[src/rtl/rf_wb_arbiter.sv]
// rf_wb_arbiter: two-requester register-file writeback arbiter.
//   Requester 0 is the ALU writeback, requester 1 the multi-cycle unit.
//   Ties in IDLE are broken round-robin against last_grant.
//   A beat with lock set holds the grant for that requester until a
//   beat without lock, or until LOCK_MAX stall cycles force a release.
// Ports:
//   clk, rst                        clock, async active-high reset
//   reqN_valid/addr/data/lock       write request from requester N
//   reqN_ready                      combinational grant (accept = valid & ready)
//   wr_en/wr_sel/wr_addr/wr_data    registered register-file write port
//   lock_err                        one-cycle pulse on a forced lock release
module rf_wb_arbiter #(
  parameter int DATA_W   = 32,
  parameter int ADDR_W   = 5,
  parameter int LOCK_MAX = 15
) (
  input  logic              clk,
  input  logic              rst,
  input  logic              req0_valid,
  input  logic [ADDR_W-1:0] req0_addr,
  input  logic [DATA_W-1:0] req0_data,
  input  logic              req0_lock,
  output logic              req0_ready,
  input  logic              req1_valid,
  input  logic [ADDR_W-1:0] req1_addr,
  input  logic [DATA_W-1:0] req1_data,
  input  logic              req1_lock,
  output logic              req1_ready,
  output logic              wr_en,
  output logic              wr_sel,
  output logic [ADDR_W-1:0] wr_addr,
  output logic [DATA_W-1:0] wr_data,
  output logic              lock_err
);

  localparam int CNT_W = (LOCK_MAX < 1) ? 1 : $clog2(LOCK_MAX + 1);
  localparam logic [CNT_W-1:0] CNT_MAX = CNT_W'(LOCK_MAX);

  typedef enum logic [1:0] {IDLE, LOCK0, LOCK1} state_t;

  state_t            state, state_nxt;
  logic              last_grant, last_grant_nxt;
  logic [CNT_W-1:0]  stall_cnt, stall_cnt_nxt;
  logic              gnt0, gnt1, acc, acc_idx, lock_req, force_rel;
  logic [ADDR_W-1:0] sel_addr;
  logic [DATA_W-1:0] sel_data;

  always_comb begin
    gnt0           = 1'b0;
    gnt1           = 1'b0;
    state_nxt      = state;
    last_grant_nxt = last_grant;
    stall_cnt_nxt  = stall_cnt;
    force_rel      = 1'b0;

    case (state)
      IDLE: begin
        if (req0_valid && req1_valid) begin
          // Round-robin: the side that did not win last time goes now.
          gnt0 = last_grant;
          gnt1 = ~last_grant;
        end else begin
          gnt0 = req0_valid;
          gnt1 = req1_valid;
        end
      end
      // Locked: the other side stays blocked even while the owner idles.
      LOCK0:   gnt0 = req0_valid;
      LOCK1:   gnt1 = req1_valid;
      default: state_nxt = IDLE;
    endcase

    acc      = gnt0 | gnt1;
    acc_idx  = gnt1;
    lock_req = gnt1 ? req1_lock : req0_lock;

    if (acc) begin
      last_grant_nxt = acc_idx;
      stall_cnt_nxt  = '0;
      if (lock_req) state_nxt = acc_idx ? LOCK1 : LOCK0;
      else          state_nxt = IDLE;
    end else if (state == LOCK0 || state == LOCK1) begin
      if (stall_cnt == CNT_MAX) begin
        // Owner stalled too long: drop the lock and flag it.
        force_rel      = 1'b1;
        state_nxt      = IDLE;
        stall_cnt_nxt  = '0;
        last_grant_nxt = (state == LOCK1);
      end else begin
        stall_cnt_nxt = stall_cnt + CNT_W'(1);
      end
    end
  end

  assign sel_addr   = acc_idx ? req1_addr : req0_addr;
  assign sel_data   = acc_idx ? req1_data : req0_data;
  assign req0_ready = gnt0 & ~rst;
  assign req1_ready = gnt1 & ~rst;
  assign lock_err   = force_rel & ~rst;

  always_ff @(posedge clk or posedge rst) begin
    if (rst) begin
      state      <= IDLE;
      last_grant <= 1'b1;
      stall_cnt  <= '0;
      wr_en      <= 1'b0;
      wr_sel     <= 1'b0;
      wr_addr    <= '0;
      wr_data    <= '0;
    end else begin
      state      <= state_nxt;
      last_grant <= last_grant_nxt;
      stall_cnt  <= stall_cnt_nxt;
      if (acc) begin
        // Writes to register 0 are consumed but never reach the file.
        wr_en   <= (sel_addr != '0);
        wr_sel  <= acc_idx;
        wr_addr <= sel_addr;
        wr_data <= sel_data;
      end else begin
        wr_en <= 1'b0;
      end
    end
  end

endmodule

[config.mk]
export PLATFORM = ihp-sg13g2
export DESIGN_NAME = rf_wb_arbiter
export DESIGN_NICKNAME = d
export VERILOG_FILES = /design/src/rtl/rf_wb_arbiter.sv
export SDC_FILE = /design/constraint.sdc
export NUM_CORES = 1
export LEC_CHECK = 0
export ABC_AREA = 1
export BUFFER_PORTS_ARGS = -buffer_cell sg13g2_buf_2
export CAP_MARGIN = 40
export CORE_MARGIN = 25
export CORE_UTILIZATION = 41
export DETAILED_ROUTE_END_ITERATION = 7
export PLACE_DENSITY = 0.76
export SLEW_MARGIN = 20
export SYNTH_ARGS = -nofsm -noshare
export SYNTH_HDL_FRONTEND = slang
export SYNTH_SLANG_ARGS = --single-unit
export TNS_END_PERCENT = 10
[constraint.sdc]
create_clock -name clk -period 0.98 [get_ports clk]
set_input_delay 0.049 -clock clk [delete_from_list [all_inputs] [get_ports clk]]
set_output_delay 0.049 -clock clk [all_outputs]
set_load 0.005 [all_outputs]
==> After elaboration in Yosys (flattened, before gate mapping) <==
Index checks and enable logic that the tools add are counted.
{ "totals": {"ff_bits": 46, "in_bits": 80, "out_inout_bits": 42, "wordCells": 48} }
{ "classes": {"n_addsub": 1, "eq_ne": 3, "n_mux": 23, "bitwise_logic": 6, "n_reduce_logical": 8} }
{ "op_table": {"columns": ["cell", "count"], "rows": [
  ["$mux W32", 1],
  ["$mux W2", 6],
  ["$mux W4", 3],
  ["$mux W1", 10],
  ["$mux W5", 1],
  ["$reduce_bool A5 Y1", 1],
  ["$add A4 B1 Y4 const B", 1],
  ["$eq A4 B4 Y1 const B", 1],
  ["$pmux W1 S2", 2],
  ["$reduce_bool A2 Y1", 2],
  ["$and A1 B1 Y1", 3],
  ["$reduce_or A3 Y1", 1],
  ["$eq A2 B1 Y1 const B", 1],
  ["$eq A2 B2 Y1 const B", 1],
  ["$logic_not A2 Y1", 1],
  ["$not A1 Y1", 2],
  ["$reduce_and A2 Y1", 1],
  ["$logic_and A1 B1 Y1", 1],
  ["$logic_or A1 B1 Y1", 1],
  ["$or A1 B1 Y1", 1]
]} }

==> Logic depth before layout (Yosys ltp) <==
Gate-level depths: netlist of run 1.
{ "depth": {"word_depth": 6, "ltp_mapped": 8, "depth_no_buf": 8} }

==> Worst setup path after synthesis of run 1 <==
Ideal clock, no wire load.
{ "synth_timing": {"path_type": "input to output", "from": "input port rst", "to": "output port lock_err", "arrival_time_ps": 995, "required_time_ps": 931, "setup_slack_ps": -64, "path_stages": 3, "path_buffers": 0, "cell_sequence": "inv_1 > nand2_1 > nor3_1"} }
{ "synth_via": {"elab_chain_len": 2} }
{ "synth_rtl": {"columns": ["item", "line", "rtl"], "rows": [
  ["start: declaration", "18", "input logic rst,"],
  ["$not A1 Y1", "99", "assign lock_err = force_rel & ~rst;"],
  ["$and A1 B1 Y1", "99", null],
  ["end: declaration", "33", "output logic lock_err"]
]} }
Every way passes these cells.

==> Final worst setup path of run 1 <==
{ "layout_timing": {"from": "register state[1]", "to": "register wr_data[17]"} }
{ "layout_via": {"elab_chain_len": 3, "word_cells_on_any_way": 7, "cone_classes": "2 x eq/ne; 3 x mux; 1 x bitwise; 1 x reduce/logical"} }
{ "layout_rtl": {"columns": ["item", "line", "rtl"], "rows": [
  ["start: declaration", "41", "state_t state, state_nxt;"],
  ["start signal: assignment", "111", "state <= state_nxt;"],
  ["$eq A2 B2 Y1 (tied with other cells)", "56", "case (state)"],
  ["$pmux W1 S2", "56", null],
  ["$mux W32 or $or A1 B1 Y1 (tied branches)", "96, 73", null],
  ["end signal: assignment", "119", "wr_data <= sel_data;"],
  ["end: declaration", "32", "output logic [DATA_W-1:0] wr_data,"]
]} }
Several ways; a longest one is shown, not always the timed one.
A chain may end at the register's enable or synchronous reset.

==> results.py, run 1 <==
metrics = {
    "outcome": {
        "outcome": "finished, violations left",
        "violations": "negative setup slack",
    },
    "route": {
        "drc": 0,
        "ant_nets": 0,
        "metal3_length_mm": 5.04,
        "via_per_inst": 5.36,
        "drtPass1Iterations": 4,
        "wl_per_cell_um": 28.1,
        "dr.first_iter.drc_count": 152,
        "vias": 2300,
        "dr_wl_metal4_um": 261,
        "wl_mm": 12.1,
        "wl_metal2_mm": 6.75,
    },
    "min_path": {
        "hold_path_depth": 3,
        "hp-class": "in2reg",
        "hold_start": "req0_data[20]",
        "hold_end": "wr_data[20]",
    },
    "pwr": {
        "total_power_w": 0.00590,
        "p_per_area_nw_per_um2": 973,
        "p_leak_nw": 243,
        "vdd_drop_max_mv": 9.21,
    },
    "cts": {
        "clkTransAtPathRegs_ns": 0.05,
        "worstSkewPairLatency_ns": 0.23,
        "root_buffer": "buf_4",
        "cts_buffers": 9,
        "clkSinkCount": 46,
        "cts.path.max_buffers": 2,
        "htree_levels": 3,
        "cts_tree": "built",
    },
    "finish": {
        "nNetsFinal": 509,
        "final_util": 0.665,
        "final_layout_size_suffix_gt1_frac": 0.394,
        "areaGrowthSynthToFinish_pct": 57.0,
        "antenna_cells": 0,
    },
    "floorplan": {
        "die_x_um": 147,
        "die_y_um": 147,
        "core_sq_um": 9120,
        "die-area_sq_um": 21600,
        "row_count": 25,
        "boundaryPins": 122,
        "start_util": 0.423,
        "n_tap_cell": 0,
    },
    "sta": {
        "tightest_slew_ns": 0.174,
        "setup_viol": 5,
        "fmax_mhz": 999,
        "drv_fanout": 0,
        "finalCritPeriodShare": 1.02,
        "final.min_clock_period_ns": 1.00,
        "finClkSkew_ns": 0.00490,
        "hold_violations": 0,
        "max_slew_margin": 0.931,
        "slew_viol_final": 0,
        "rsz0062_at_grt": "yes",
        "final.setup.worst_slack_ns": -0.0209,
    },
    "setup_path": {
        "cpMostUsedCell": "buf_2",
        "worstPathArrival_ns": 1.10,
        "startpoint_type": "flop",
        "worstReg2RegStart": "state[1]",
        "critPathRequiredTime_ns": 1.07,
        "critical_path_class": "reg2reg",
        "crit_chain": "inv_4, nand3_1, nand2_2, nand2b_2, buf_2, buf_2, o21ai_1",
        "path_max_fanout": 6,
        "reg2reg_depth": 7,
        "worstSetupStartpoint": "state[1]",
        "cpPeakStageDelay_ns": 0.20,
        "critPathCaptureType": "flop",
        "crit_slowest_cell": "dfrbpq_2",
        "rr_endpoint": "wr_data[17]",
        "rrSetupSlack_ns": -0.02,
    },
    "grt": {
        "grt_remaining_overflow": 0,
        "grt_usage": 0.0744,
        "grt_pass1_vias": 2383,
        "grt_start_max_net_pins": 9,
        "grt_pass1_wl_mm": 17.4,
        "antenna_found_initial": 0,
    },
    "yosys": {
        "yosysTopAreaCell": "dfrbpq_1",
        "synth_cell_type_count": 25,
        "ys_ff_latch": 46,
        "synthTopCellsByArea": "dfrbpq_1 (58%), a22oi_1 (9.0%), o21ai_1 (8.7%)",
        "yosysSeqAreaShare": 0.584,
        "yosysTopAreaCellShare": 0.584,
        "synthCells": 229,
        "yosysWarnings": 1,
        "syn-num-nets": 309,
        "avgSynthCellArea_sq_um": 16.9,
        "syn_area_sq_um": 3860,
    },
    "placement": {
        "hpwl_mm": 9.08,
        "port_buffers": 121,
        "gp_congestion": 0.593,
    },
    "job": {
        "maxCapViolCount": 0,
    },
}
## cells in the final DEF (no fill, tap or decap)
cell / instances
a21o_1: 1
a21oi_1: 4
a221oi_1: 1
a22oi_1: 32
buf_1: 24
buf_16: 1
buf_2: 132
buf_4: 14
buf_8: 6
dfrbpq_1: 44
dfrbpq_2: 2
dlygate4sd3_1: 33
inv_1: 44
inv_2: 2
inv_4: 2
mux2_1: 2
nand2_1: 12
nand2_2: 2
nand2b_1: 2
nand2b_2: 1
nand3_1: 9
nand3b_1: 2
nor2_1: 7
nor2_2: 5
nor2b_1: 4
nor2b_2: 1
nor3_1: 1
nor3_2: 1
o21ai_1: 37
xnor2_1: 1
## flip-flops by register name, summed over array words and instances (netlist names)
name / flops
wr_addr: 5
wr_data: 32
last_grant: 1
stall_cnt: 4
wr_sel: 1
state: 2
wr_en: 1
## synth_stat cells, drive strengths merged
cell type,number
dfrbpq,46
inv,46
o21ai,37
a22oi,32
nand2,14
buf,12
nor2,12
nand3,9
nor2b,5
a21oi,4
nand2b,3
mux2,2
nand3b,2
nor3,2
a21o,1
a221oi,1
xnor2,1
## worst max-delay path: cells and delay by family, from the launching register on
kind            cells  cell delay [ns]
compound gates      1             0.11
buf+inv             3             0.28
flops               1             0.20
simple gates        3             0.28
## logic make-up (layout without fill, tap and decap cells)
family                 after synthesis  after routing  synth area share
AO/OA/AOI/OAI                       75             75             0.193
XOR/XNOR                             1              1           0.00376
buffers and inverters               58            258             0.106
flip-flops                          46             46             0.584
multiplexers                         2              2           0.00941
AND/OR/NAND/NOR                     47             47             0.103
## per-stage QoR
step	area, sq um	TNS, ns	hold WS, ns	cells	setup slack (ns)
6_report	6060	-0.0727	0.0135	429	-0.0209
5_1_grt	6060	-1.83	0.00233	429	-0.0982
4_1_cts	5920	-0.0538	0.000280	421	-0.0228
3_5_place_dp	5190	-0.0266	0.226	376	-0.0156
3_3_place_gp	5190	-0.00711	0.224	376	-0.00711
2_1_floorplan	3860	0	0.125	229	0.00832
## per-layer routing
| layer | part of all wire | up-vias | GRT usage |
|---|---|---|---|
| Metal1 | - | 1208 | - |
| Metal2 | 0.56 | 1039 | 0.195 |
| Metal3 | 0.42 | 51 | 0.111 |
| Metal4 | 0.022 | 2 | 0.00191 |
| Metal5 | 0.00050 | - | 0 |
## report_power, final
group	total, W	switching [W]	internal [W]
logic	0.00167	0.000788	0.000882
registers	0.00347	0.000197	0.00328
clock network	0.000753	0.000409	0.000344
## how the worst max path moves through the flow
stage          slack (ns)           to  cells past startpoint
2_1_floorplan       0.008   wr_data[0]                      7
3_3_place_gp       -0.007   last_grant                      6
3_5_place_dp        -0.02  wr_data[20]                      6
4_1_cts             -0.02     lock_err                      7
5_1_grt              -0.1     lock_err                      5
6_report            -0.02  wr_data[17]                      7
## area by class of cell
type	count	area, sq um
clock buffer	9	131
clock inverter	2	10.9
fill	454	3060
inverter	46	265
multi-input combinational	125	1230
sequential	46	2260
timing repair buffer	201	2170
## repair_timing
action	CTS	global route
pin swaps	1	6
hold buffers	29	4
endpoints found under the hold margin	29	4
endpoints found under the setup margin	15	43
gates resized for setup	17	11
setup buffers	6	4
(Power assumes the default switching activity.)
==> run 2: changes to the inputs <==
Settings changed: GPL_TIMING_DRIVEN set to 0.
==> results.py, run 2 (synthesized netlist as in run 1, its figures left out) <==
metrics = {
    "finish": {
        "final_common_cell": "buf_2",
        "fill_cells": 426,
        "final_util": 0.681,
        "final_area_sq_um": 6210,
        "stdcell_count": 431,
        "antenna_cells": 0,
        "areaGrowthSynthToFinish_pct": 61.0,
        "nNetsFinal": 511,
        "top_regs": "wr_data (32), wr_addr (5), stall_cnt (4)",
        "final_layout_size_suffix_gt1_frac": 0.404,
        "largest_register_ffs": 32,
        "final_cell_mix": "buf_2 (127), dfrbpq_1 (44), inv_1 (43), o21ai_1 (37), a22oi_1 (32)",
        "top_register": "wr_data",
    },
    "pwr": {
        "p_sw_w": 0.00144,
        "comb_power_share": 0.303,
        "power.internal_w": 0.00462,
        "swShare": 0.237,
        "seqPwrFrac": 0.571,
        "p_clk_frac": 0.126,
        "p_per_area_nw_per_um2": 976,
        "p_leak_nw": 240,
        "vdd_drop_max_mv": 10.7,
    },
    "route": {
        "drc": 0,
        "wl_metal2_mm": 6.92,
        "vias": 2292,
        "ant_nets": 0,
        "via_per_inst": 5.32,
        "dr.first_iter.drc_count": 144,
        "drtPass1Iterations": 4,
        "dr_wl_metal4_um": 249,
        "wl_per_cell_um": 28.3,
        "wl_mm": 12.2,
        "metal3_length_mm": 5.04,
    },
    "outcome": {
        "violations": "negative setup slack",
        "outcome": "finished, violations left",
    },
    "min_path": {
        "hold_end": "wr_data[0]",
        "hold_path_depth": 3,
        "hp-class": "in2reg",
        "hold_start": "req0_data[0]",
    },
    "cts": {
        "root_buffer": "buf_4",
        "worstSkewPairLatency_ns": 0.22,
        "cts_buffers": 9,
        "clkSinkCount": 46,
        "clkTransAtPathRegs_ns": 0.05,
        "cts_tree": "built",
        "cts.path.max_buffers": 2,
        "htree_levels": 3,
    },
    "grt": {
        "grt_pass1_wl_mm": 17.9,
        "grt_usage": 0.0754,
        "grt_start_max_net_pins": 9,
        "grt_remaining_overflow": 0,
        "grt_pass1_vias": 2387,
        "antenna_found_initial": 0,
    },
    "placement": {
        "hpwl_mm": 9.15,
        "dpl_cell_area_sq_um": 5100,
        "dp_slack_ns": -0.536,
        "place_inst": 369,
        "gp_congestion": 0.586,
        "port_buffers": 121,
    },
    "sta": {
        "hold_violations": 0,
        "setup_viol": 38,
        "final.setup.worst_slack_ns": -0.194,
        "max_slew_margin": 0.905,
        "slew_viol_final": 0,
        "rsz0062_at_grt": "yes",
        "tightest_slew_ns": 0.238,
        "finalCritPeriodShare": 1.20,
        "final.min_clock_period_ns": 1.17,
        "drv_fanout": 0,
        "fmax_mhz": 852,
        "finClkSkew_ns": 0.00331,
        "hold_ws_ns": 0.0133,
    },
    "setup_path": {
        "reg2reg_depth": 11,
        "rr_endpoint": "wr_data[30]",
        "startpoint_type": "flop",
        "path_max_fanout": 3,
        "worstReg2RegStart": "state[1]",
        "worstPathArrival_ns": 1.12,
        "critical_path_class": "reg2out",
        "critPathCaptureType": "output pin",
        "rrSetupSlack_ns": -0.19,
        "critPathRequiredTime_ns": 0.93,
    },
    "floorplan": {
        "boundaryPins": 122,
        "n_tap_cell": 0,
        "die_y_um": 147,
        "row_count": 25,
        "die-area_sq_um": 21600,
        "start_util": 0.423,
        "die_x_um": 147,
        "core_sq_um": 9120,
    },
    "job": {
        "maxCapViolCount": 0,
    },
}
-- run 2: changes by cell type in the layout (fill, tap and decap cells not counted), moves of 2 or more --
cell           change
buf_2              -5
buf_8              +4
a21oi_1            -2
a21oi_2            +2
buf_16             +2
buf_4              +2
dlygate4sd3_1      -2
-- run 2: how the worst max path moves through the flow --
stage | startpoint | to | depth (start not counted)
after global routing | state[1] | req0_ready | 10
after floorplan | state[1] | wr_data[0] | 7
after CTS | state[1] | req0_ready | 10
after global placement | state[1] | wr_data[16] | 7
final | state[1] | req0_ready | 10
after detailed placement | state[1] | wr_data[17] | 9
-- run 2: layout make-up --
class	instances	area [sq um]	share of cell area
repair buffers	192	2120	0.341
plain buffers	11	196	0.0315
clock buffers	9	131	0.0210
clock inverters	2	10.9	0.00175
multi-input cells	125	1230	0.199
flip-flops and latches	46	2260	0.363
inverters	46	267	0.0429
-- run 2: what timing repair did --
| item | in CTS | in global routing |
|---|---|---|
| hold buffers | 30 | 1 |
| pin swaps | 3 | 4 |
| setup buffers | 13 | 11 |
| gates resized for setup | 44 | 13 |
| endpoints found under the setup margin | 46 | 46 |
| hold endpoints to repair | 30 | 1 |
-- run 2: critical path, stage by stage, from the launching register on --
cell and delay [ns]:
dfrbpq_2 0.19, inv_2 0.04, nand3_1 0.14, nand2_2 0.07, buf_8 0.08, nand2b_2 0.05
buf_8 0.09, buf_16 0.07, buf_16 0.07, nor2_2 0.04, buf_2 0.08
-- run 2: power by group through the flow --
stage	logic, W	registers, W	clock network, W
finish	0.00184	0.00346	0.000765
global route	0.00201	0.00350	0.000847
CTS	0.00172	0.00346	0.000774
detailed placement	0.00142	0.00348	0
global placement	0.00133	0.00346	0
floorplan	0.000635	0.00347	0
-- run 2: layer usage --
layer   global-route usage  vias to the layer above  part of all wire
Metal3               0.110                       56              0.41
Metal5                   0                        -                 0
Metal1                   -                     1214                 -
Metal2               0.202                     1022              0.57
Metal4                   0                        0             0.020
-- run 2: stage by stage --
step	total power (W)	TNS [ns]
2_1_floorplan	0.00410	0
3_3_place_gp	0.00479	-7.65
3_5_place_dp	0.00490	-17.39
4_1_cts	0.00596	-4.13
5_1_grt	0.00636	-7.02
6_report	0.00606	-4.86
